--- config.mk ---
export PLATFORM = asap7
export DESIGN_NAME = stopwatch_core
export DESIGN_NICKNAME = d
export VERILOG_FILES = /design/src/rtl/stopwatch_core.sv
export SDC_FILE = /design/constraint.sdc
export NUM_CORES = 1
export LEC_CHECK = 0
export BUFFER_PORTS_ARGS = -buffer_cell BUFx4_ASAP7_75t_R
export CAP_MARGIN = 20
export CORE_ASPECT_RATIO = 2
export CORE_UTILIZATION = 52
export CORNER = WC
export DETAILED_ROUTE_END_ITERATION = 10
export PLACE_DENSITY = 0.8
export SLEW_MARGIN = 5
export SYNTH_ARGS = -nofsm -noshare
export SYNTH_HDL_FRONTEND = slang
export SYNTH_SLANG_ARGS = --single-unit
--- constraint.sdc ---
# times in ps, capacitances in fF
create_clock -name clk_100hz -period 490 [get_ports clk_100hz]
set_clock_uncertainty 5 [all_clocks]
set_input_delay 49 -clock clk_100hz [delete_from_list [all_inputs] [get_ports clk_100hz]]
set_output_delay 49 -clock clk_100hz [all_outputs]
set_load 2 [all_outputs]
--- src/rtl/stopwatch_core.sv ---
// Stopwatch core: 100 Hz prescaler, start/pause/lap control FSM, MM:SS BCD counter
// and active-low 7-segment encoders for the four display digits.
//
// state | meaning
// IDLE  | stopped at a cleared time, waiting for start
// RUN   | prescaler and BCD digits advancing
// PAUSE | counting frozen, prescaler phase held for resume
module stopwatch_core #(
  parameter int TICKS_PER_SEC = 100
) (
  input  logic       clk_100hz,
  input  logic       rst,
  input  logic       start_pulse,
  input  logic       lap_pulse,
  output logic [7:0] sec0_dec,
  output logic [7:0] sec1_dec,
  output logic [7:0] min0_dec,
  output logic [7:0] min1_dec,
  output logic       lap_or_not,
  output logic       running,
  output logic       sec_tick
);

  localparam int PW = (TICKS_PER_SEC > 1) ? $clog2(TICKS_PER_SEC) : 1;
  localparam logic [PW-1:0] PRE_LAST = PW'(TICKS_PER_SEC - 1);

  typedef enum logic [1:0] {
    IDLE  = 2'd0,
    RUN   = 2'd1,
    PAUSE = 2'd2
  } state_t;

  state_t        state, next_state;
  logic [PW-1:0] prescaler;
  logic [3:0]    sec0, sec1, min0, min1;
  logic          do_clear;
  logic          do_lap_toggle;
  logic          do_count;
  logic          wrap_sec;

  always_ff @(posedge clk_100hz or negedge rst) begin
    if (!rst) begin
      state   <= IDLE;
      running <= 1'b0;
    end else begin
      state   <= next_state;
      running <= (next_state == RUN);
    end
  end

  // start_pulse has priority; lap_pulse only acts when start_pulse is low
  always_comb begin
    next_state    = state;
    do_clear      = 1'b0;
    do_lap_toggle = 1'b0;
    case (state)
      IDLE: begin
        if (start_pulse)    next_state = RUN;
        else if (lap_pulse) do_clear = 1'b1;
      end
      RUN: begin
        if (start_pulse)    next_state = PAUSE;
        else if (lap_pulse) do_lap_toggle = 1'b1;
      end
      PAUSE: begin
        if (start_pulse) begin
          next_state = RUN;
        end else if (lap_pulse) begin
          do_clear   = 1'b1;
          next_state = IDLE;
        end
      end
      default: next_state = IDLE;
    endcase
  end

  // The edge that leaves RUN does not advance the prescaler, so a pause freezes its phase.
  assign do_count = (state == RUN) && (next_state == RUN);
  assign wrap_sec = do_count && (prescaler == PRE_LAST);

  always_ff @(posedge clk_100hz or negedge rst) begin
    if (!rst) begin
      prescaler <= '0;
      sec_tick  <= 1'b0;
    end else begin
      sec_tick <= wrap_sec;
      if (do_clear || wrap_sec) prescaler <= '0;
      else if (do_count)        prescaler <= prescaler + 1'b1;
    end
  end

  always_ff @(posedge clk_100hz or negedge rst) begin
    if (!rst) begin
      sec0 <= 4'd0;
      sec1 <= 4'd0;
      min0 <= 4'd0;
      min1 <= 4'd0;
    end else if (do_clear) begin
      sec0 <= 4'd0;
      sec1 <= 4'd0;
      min0 <= 4'd0;
      min1 <= 4'd0;
    end else if (wrap_sec) begin
      if (sec0 == 4'd9) begin
        sec0 <= 4'd0;
        if (sec1 == 4'd5) begin
          sec1 <= 4'd0;
          if (min0 == 4'd9) begin
            min0 <= 4'd0;
            if (min1 == 4'd5) min1 <= 4'd0;
            else              min1 <= min1 + 4'd1;
          end else begin
            min0 <= min0 + 4'd1;
          end
        end else begin
          sec1 <= sec1 + 4'd1;
        end
      end else begin
        sec0 <= sec0 + 4'd1;
      end
    end
  end

  always_ff @(posedge clk_100hz or negedge rst) begin
    if (!rst)               lap_or_not <= 1'b1;
    else if (do_clear)      lap_or_not <= 1'b1;
    else if (do_lap_toggle) lap_or_not <= ~lap_or_not;
  end

  function automatic logic [7:0] seg7(input logic [3:0] d);
    case (d)
      4'd0:    seg7 = 8'b00000011;
      4'd1:    seg7 = 8'b10011111;
      4'd2:    seg7 = 8'b00100101;
      4'd3:    seg7 = 8'b00001101;
      4'd4:    seg7 = 8'b10011001;
      4'd5:    seg7 = 8'b01001001;
      4'd6:    seg7 = 8'b01000001;
      4'd7:    seg7 = 8'b00011111;
      4'd8:    seg7 = 8'b00000001;
      4'd9:    seg7 = 8'b00001001;
      default: seg7 = 8'b11111111;
    endcase
  endfunction

  assign sec0_dec = seg7(sec0);
  assign sec1_dec = seg7(sec1);
  assign min0_dec = seg7(min0);
  assign min1_dec = seg7(min1);

endmodule

==> results of run 1 <==
layer usage:
layer | global-route usage, % | up-vias | share of wire [%]
M1 | - | 1078 | -
M2 | 14.48 | 1487 | 30
M3 | 18.18 | 161 | 58
M4 | 1.586 | 23 | 8.8
M5 | 2.011 | 0 | 2.5
M6 | 0 | 0 | 0
M7 | 0 | - | 0
final cells by class:
| cell class | instances | area share [%] |
|---|---|---|
| Tap cell | 82 | 5.887 |
| Inverter | 27 | 2.979 |
| Tie cell | 31 | 3.338 |
| Clock buffer | 4 | 0.9332 |
| Multi-Input combinational cell | 196 | 47.92 |
| Timing Repair Buffer | 63 | 13.75 |
| Sequential cell | 27 | 25.20 |
kinds of logic after synthesis:
| group | share of synthesized area [%] |
|---|---|
| flops | 30.94 |
| other cells | 0.1322 |
| simple gates | 28.12 |
| compound gates | 28.74 |
| buf+inv | 10.09 |
| xor+xnor | 1.983 |
sequential cells by signal (all words and copies together) (netlist names):
signal      cells
sec0            4
state           2
min1            4
min0            4
lap_or_not      1
sec1            4
sec_tick        1
prescaler       7
worst max-delay path: stages (launching register included):
cell                     delay, ps
DFFASRHQNx1_ASAP7_75t_R         97
BUFx2_ASAP7_75t_R               60
INVx1_ASAP7_75t_R               25
AND2x2_ASAP7_75t_R              37
OA21x2_ASAP7_75t_R              38
OR2x2_ASAP7_75t_R               35
BUFx4_ASAP7_75t_R               41
what timing repair did:
item / in CTS / in global routing
setup endpoints to repair: 0 / 2
setup buffers: 0 / 2
hold buffers: 3 / 0
endpoints found under the hold margin: 27 / 0
cells in the mapped netlist:
master	number
OA21x2_ASAP7_75t_R	26
XNOR2x2_ASAP7_75t_R	3
AND4x1_ASAP7_75t_R	9
OR5x2_ASAP7_75t_R	3
OAI22x1_ASAP7_75t_R	4
BUFx6f_ASAP7_75t_R	4
AO31x2_ASAP7_75t_R	1
AO21x1_ASAP7_75t_R	37
INVx2_ASAP7_75t_R	2
NOR2x1_ASAP7_75t_R	13
AND3x2_ASAP7_75t_R	1
OR3x1_ASAP7_75t_R	15
OR4x2_ASAP7_75t_R	2
XNOR2x1_ASAP7_75t_R	1
AO22x1_ASAP7_75t_R	2
OAI21x1_ASAP7_75t_R	5
AND5x1_ASAP7_75t_R	2
OR2x2_ASAP7_75t_R	6
AND2x2_ASAP7_75t_R	13
AND3x1_ASAP7_75t_R	21
OA211x2_ASAP7_75t_R	6
OR4x1_ASAP7_75t_R	3
AOI21x1_ASAP7_75t_R	7
NAND2x1_ASAP7_75t_R	12
OR5x1_ASAP7_75t_R	1
DFFASRHQNx1_ASAP7_75t_R	27
BUFx3_ASAP7_75t_R	1
AO221x1_ASAP7_75t_R	3
BUFx2_ASAP7_75t_R	20
INVx1_ASAP7_75t_R	25
TIEHIx1_ASAP7_75t_R	1
power breakdown:
part | internal, mW | leakage (nW) | total, mW | switching, mW
Sequential | 0.0366 | 51.0 | 0.0391 | 0.00246
Combinational | 0.0119 | 524 | 0.0279 | 0.0155
Clock | 0.0103 | 5.89 | 0.0247 | 0.0144
worst paths after layout:
check,start,endpoint,slack (ps),cells past startpoint
worst max-delay path,min0[2],min0_dec[4],24,6
worst min-delay path,rst,min0[2],8,3
min in group clk_100hz,start_pulse,state[0],11,2
max in group asynchronous,rst,state[0],368,4
worst min register to register,prescaler[2],sec_tick,105,1
worst max register to register,prescaler[0],min1[1],37,5
cell usage in the layout (no fill, tap or decap), types with 3 or more instances in the layout:
cell type	count
BUFx2_ASAP7_75t_R	30
AND2x2_ASAP7_75t_R	13
AND4x1_ASAP7_75t_R	9
OA21x2_ASAP7_75t_R	26
AO21x1_ASAP7_75t_R	37
OR5x2_ASAP7_75t_R	3
BUFx4_ASAP7_75t_R	37
AOI21x1_ASAP7_75t_R	7
DFFASRHQNx1_ASAP7_75t_R	27
OR3x1_ASAP7_75t_R	15
OAI22x1_ASAP7_75t_R	4
OAI21x1_ASAP7_75t_R	5
AND3x1_ASAP7_75t_R	21
TIEHIx1_ASAP7_75t_R	31
INVx1_ASAP7_75t_R	25
AO221x1_ASAP7_75t_R	3
NOR2x1_ASAP7_75t_R	13
NAND2x1_ASAP7_75t_R	12
XNOR2x2_ASAP7_75t_R	3
OA211x2_ASAP7_75t_R	6
OR4x1_ASAP7_75t_R	3
OR2x2_ASAP7_75t_R	6
stage by stage:
stage,std cells,power (mW)
after floorplan,306,0.05915
after global placement,421,0.06699
after detailed placement,421,0.06738
after CTS,428,0.09183
after global routing,430,0.09449
final,430,0.09169
==> PnR_summary.wiki, run 1 <==
{| class="wikitable"
! Metric !! Value
|-
| Run status || finished clean
|-
| Min-delay worst type || input pin to async pin
|-
| Headroom to the max-slew limit || a little under three fifths
|-
| DIE AREA || just over 100 um2
|-
| Area growth from synthesis to layout || 22.79%
|-
| Mean Syn Cell Area || approximately 0.12 um2
|-
| Wire length reported by the detailed router || roughly 650 um
|-
| Clock H-tree levels || 1
|-
| Max-slew violations || 0
|-
| Number of global-route vias before repair || 2503
|-
| Total global routing overflow || 0
|-
| Worst-case setup margin in the final layout || approximately 24 ps
|-
| Register bit total from synthesis || 27
|-
| Yosys top cell by area || DFFASRHQNx1_ASAP7_75t_R
|-
| Highest fanout seen on the critical path || 11
|-
| Root buffer cell || BUFx4_ASAP7_75t_R
|-
| Count of clock tree sinks || 27
|-
| Number of gates resized after CTS || 0
|-
| Data arrival at the endpoint of the critical path || approximately 400 ps
|-
| Type of element capturing the critical path || output pin
|-
| Placement Rows || 41
|-
| Largest net degree at the start of global routing || 19
|-
| Top-level port count || 39
|-
| Synth warnings || 1
|-
| Buffers on Ports || 34
|-
| Gate Count Post-Synth || around 280
|-
| Number of search-and-repair iterations in the first detailed-routing pass || 3
|-
| Effective utilization at floorplan || 53.73%
|-
| Register area || around 10 um2
|-
| Aggregate negative setup slack || 0 ps
|-
| First DRT Iteration DRCs || 42
|-
| Yosys cell types || 31
|-
| Post-route design area || ~41 um2
|-
| Skew-Pair Late Insertion Delay || roughly 80 ps
|-
| Cell leakage power || between 500 and 600 nW
|-
| Vias per inst || roughly 6.4
|-
| Detailed-placement wirelength estimate || 508.3 um
|-
| Total of endpoints with negative setup slack in the final report || 0
|-
| Gr usage total || approximately 7.6%
|-
| Final period demand of the worst path || 466.2 ps
|-
| DRC violation count after routing || 0
|-
| Core outline area || between 60 and 70 um2
|-
| Total clock buffers created by CTS || 3
|-
| M2 Routed Length || 196 um
|-
| Maximum capacitance violations || 0
|-
| Placed cell area || 39.88 um2
|-
| Area contributors post-synth || DFFASRHQNx1_ASAP7_75t_R, AO21x1_ASAP7_75t_R, OA21x2_ASAP7_75t_R, AND3x1_ASAP7_75t_R, BUFx2_ASAP7_75t_R
|-
| Routability Congestion || between 0.5 and 0.6
|-
| Post-layout nets || 353
|-
| Unrepaired setup endpoints after global routing || no
|-
| Multi-input gate area in the final layout || just under 20 um2
|-
| Average wire length per cell after detail routing || 1.500 um
|-
| Utilization of the core after routing || 65.97%
|-
| Max Root-Sink Buffers || 2
|-
| Vias after detailed routing || 2749
|-
| Worst slack on hold paths || a little under 8 ps
|-
| Post-synthesis instance area || 33.08 um2
|-
| Crit path launch type || flop
|-
| Die Ht || about 13 um
|-
| Clock edge transition at the registers on the reported setup and hold paths || approximately 41 ps
|-
| Maximum vdd drop || approximately 1.5 mV
|-
| Worst EP required || 436 ps
|-
| Pwr Density || 2257 mW/mm2
|-
| Total M4 wirelength after detailed routing || between 50 and 60 um
|-
| Antenna Nets Post-Route || 0
|-
| Clock tree from TritonCTS || done
|-
| Width of the die || ~7.6 um
|-
| Top cell type's share of synthesized area || a little under a third
|-
| Count of antenna diodes in the layout || 0
|-
| Share of layout cells above drive strength 1 || a little under two fifths
|-
| Setup Slack @ Placement || a little under 40 ps
|-
| Final hold violation count || 0
|-
| Routed length on M3 || around 380 um
|-
| Maximum frequency from static timing analysis || between 2000 and 2500 MHz
|-
| Final-layout fill cell count || about 370
|-
| Sequential-to-total area share from yosys stat || 30.94%
|-
| WS Path Type || flop to output pin
|-
| Wire length of the first global-routing pass || approximately 1100 um
|-
| Crit share post-route || 95.14%
|-
| Slew at the pin closest to its max-slew limit || roughly 140 ps
|}
(Power assumes the default switching activity.)
==> run 2, diff against run 1 <==
--- a/config.mk
+++ b/config.mk
@@ -5,6 +5,7 @@
 export SDC_FILE = /design/constraint.sdc
 export NUM_CORES = 1
 export LEC_CHECK = 0
+export ABC_AREA = 1
 export BUFFER_PORTS_ARGS = -buffer_cell BUFx4_ASAP7_75t_R
 export CAP_MARGIN = 20
 export CORE_ASPECT_RATIO = 2
==> PnR_summary.wiki, run 2 <==
{| class="wikitable"
! Metric !! Value
|-
| Run status || finished clean
|-
| Core outline area || just over 60 um2
|-
| Unrepaired setup endpoints after global routing || no
|-
| Buffers on Ports || 34
|-
| Total of endpoints with negative setup slack in the final report || 0
|-
| Yosys top cell by area || DFFASRHQNx1_ASAP7_75t_R
|-
| Count of antenna diodes in the layout || 0
|-
| Number of search-and-repair iterations in the first detailed-routing pass || 3
|-
| Data arrival at the endpoint of the critical path || roughly 420 ps
|-
| Area contributors post-synth || DFFASRHQNx1_ASAP7_75t_R, NAND2x1_ASAP7_75t_R, NOR2x1_ASAP7_75t_R, AO21x1_ASAP7_75t_R, OAI21x1_ASAP7_75t_R
|-
| Min-delay worst type || input pin to flop
|-
| Hold-critical path depth || 2
|-
| Gr usage total || approximately 7.7%
|-
| Gate Count Post-Synth || 271
|-
| Max Root-Sink Buffers || 2
|-
| Type of element capturing the critical path || output pin
|-
| Most common library cell in the layout ignoring fill and taps || NAND2x1_ASAP7_75t_R
|-
| DIE AREA || roughly 100 um2
|-
| Antenna Nets Post-Route || 0
|-
| Crit path launch type || flop
|-
| Total clock buffers created by CTS || 3
|-
| Root buffer cell || BUFx4_ASAP7_75t_R
|-
| Maximum frequency from static timing analysis || between 2000 and 2500 MHz
|-
| Top-level port count || 39
|-
| Power consumption || a little over 0.2 mW
|-
| Area growth from synthesis to layout || 22.56%
|-
| Wire length reported by the detailed router || approximately 610 um
|-
| Top cell type's share of synthesized area || 30.75%
|-
| Vias after detailed routing || around 2300
|-
| Slew at the pin closest to its max-slew limit || 180.4 ps
|-
| Vias per inst || between 5 and 6
|-
| Post-synthesis instance area || approximately 33 um2
|-
| Post-layout nets || 347
|-
| WS Path Type || flop to output pin
|-
| Final hold violation count || 0
|-
| Most common cell in the netlist || NAND2x1_ASAP7_75t_R
|-
| Worst slack on hold paths || approximately 8 ps
|-
| Headroom to the max-slew limit || between 40% and 50%
|-
| Maximum capacitance violations || 0
|-
| Count of clock tree sinks || 27
|-
| End point of the most critical hold path || state[0]
|-
| Width of the die || 7.657 um
|-
| M3 track utilization from global routing || about a fifth
|-
| Share of layout cells above drive strength 1 || between 20% and 30%
|-
| Worst reg-to-reg setup slack || between 40 and 50 ps
|-
| R2R Path Start || state[0]
|-
| Worst Reg2Reg Path Length in Cells || 5
|-
| Final-layout fill cell count || 360
|-
| Hold path start || start_pulse
|-
| Yosys cell types || 32
|-
| Endpoint of the most critical register-to-register path || sec1[2]
|-
| Register with the most flip-flops || prescaler
|-
| Detailed-placement wirelength estimate || 509.2 um
|-
| First DRT Iteration DRCs || 7
|-
| Total global routing overflow || 0
|-
| Cell leakage power || between 500 and 600 nW
|-
| Commonest cells in the netlist || NAND2x1_ASAP7_75t_R, INVx1_ASAP7_75t_R, NOR2x1_ASAP7_75t_R
|-
| Clock H-tree levels || 1
|-
| Sequential-to-total area share from yosys stat || a little under a third
|-
| Most Used Layer, Global Route || M3
|-
| Maximum vdd drop || around 4.5 mV
|-
| Crit share post-route || a little over nine tenths
|-
| Register area || 10.24 um2
|-
| Skew-Pair Late Insertion Delay || roughly 80 ps
|-
| Highest fanout seen on the critical path || 4
|-
| Placement Rows || 41
|-
| M4 usage || ~1.9%
|-
| Number of global-route vias before repair || around 2300
|-
| Clock edge transition at the registers on the reported setup and hold paths || between 40 and 50 ps
|-
| Max-slew violations || 0
|-
| Largest net degree at the start of global routing || 27
|-
| Multi-input gate area in the final layout || 19.81 um2
|-
| Number of flip-flops in the largest register || 7
|-
| Average wire length per cell after detail routing || between 1 and 1.5 um
|-
| M2 usage || 12.94%
|-
| Effective utilization at floorplan || 53.54%
|-
| Worst EP required || around 440 ps
|-
| Synth warnings || 1
|-
| DRC violation count after routing || 0
|-
| Pwr Density || 4955 mW/mm2
|-
| Routability Congestion || between 0.5 and 0.6
|-
| Clock tree from TritonCTS || done
|-
| Prevailing post-synth register cell || DFFASRHQNx1_ASAP7_75t_R
|-
| Register bit total from synthesis || 27
|-
| Most used cells in the layout excluding fill and tap cells || NAND2x1_ASAP7_75t_R, BUFx4_ASAP7_75t_R, INVx1_ASAP7_75t_R, NOR2x1_ASAP7_75t_R, TIEHIx1_ASAP7_75t_R
|-
| Final period demand of the worst path || 473.5 ps
|-
| Mean Syn Cell Area || 0.1228 um2
|-
| Aggregate negative setup slack || 0 ps
|-
| Die Ht || between 10 and 15 um
|-
| Wire length of the first global-routing pass || ~1000 um
|-
| Post-synthesis async set-or-reset flop share || 100.0%
|}
[run 2: metal layers]
metal	up-vias	wire length, um
M1	956	-
M2	1273	176
M3	102	373
M4	17	44
M5	0	12
M6	0	0
M7	-	0
[run 2: worst max-delay path by stage]
| stage | startpoint | to | slack (ps) | cells after the start |
|---|---|---|---|---|
| 6_report | sec1[2] | sec1_dec[4] | 16 | 6 |
| 5_1_grt | min0[3] | min0_dec[4] | 2 | 5 |
| 4_1_cts | sec1[1] | sec1_dec[4] | 3 | 6 |
| 3_5_place_dp | state[0] | sec1[2] | 56 | 5 |
| 3_3_place_gp | state[0] | sec1[1] | 66 | 5 |
| 2_1_floorplan | state[0] | min1[1] | 75 | 7 |
[run 2: per-stage QoR]
stage / setup slack, ps / instances / area, um2 / utilization (%)
4_1_cts: 2.769 / 420 / 40.50 / 65.15
3_3_place_gp: 66.19 / 411 / 39.75 / 63.93
6_report: 16.48 / 424 / 40.79 / 65.62
5_1_grt: 1.585 / 424 / 40.79 / 65.62
3_5_place_dp: 56.16 / 411 / 39.75 / 63.93
2_1_floorplan: 75.06 / 301 / 34.60 / -
[run 2: what timing repair did]
action                                 CTS  global route
setup endpoints to repair                1             2
pin swaps                                0             0
setup buffers                            1             4
gates resized for setup                  0             0
endpoints found under the hold margin   27             0
cloned                                   0             0
hold buffers                             4             0
[run 2: worst max-delay path, cell delays in order, from the launching register on]
cell and delay (ps):
DFFASRHQNx1_ASAP7_75t_R 115, NAND2x1_ASAP7_75t_R 35, XOR2x2_ASAP7_75t_R 61, NOR2x1_ASAP7_75t_R 17, AO21x1_ASAP7_75t_R 37, AO21x1_ASAP7_75t_R 34
BUFx4_ASAP7_75t_R 41
[run 2: kinds of logic after synthesis]
kind of cell           after synthesis  share of synthesized area, %
AO/OA/AOI/OAI                       61                         18.75
flip-flops                          27                         30.75
other                                1                        0.1314
XOR/XNOR                            16                         7.709
AND/OR/NAND/NOR                    111                         33.07
buffers and inverters               55                         9.593
[run 2: cell type report]
type,count,area share (%)
clock buffer,3,0.7505
tie,31,3.324
timing repair buffer,50,11.37
multi-input combinational,188,48.57
sequential,27,25.09
clock inverter,1,0.2144
tap,82,5.861
inverter,42,4.825
[run 2: power breakdown]
group          switching (mW)  internal (mW)
combinational          0.0582         0.0585
clock                  0.0162        0.00957
sequential             0.0110         0.0482
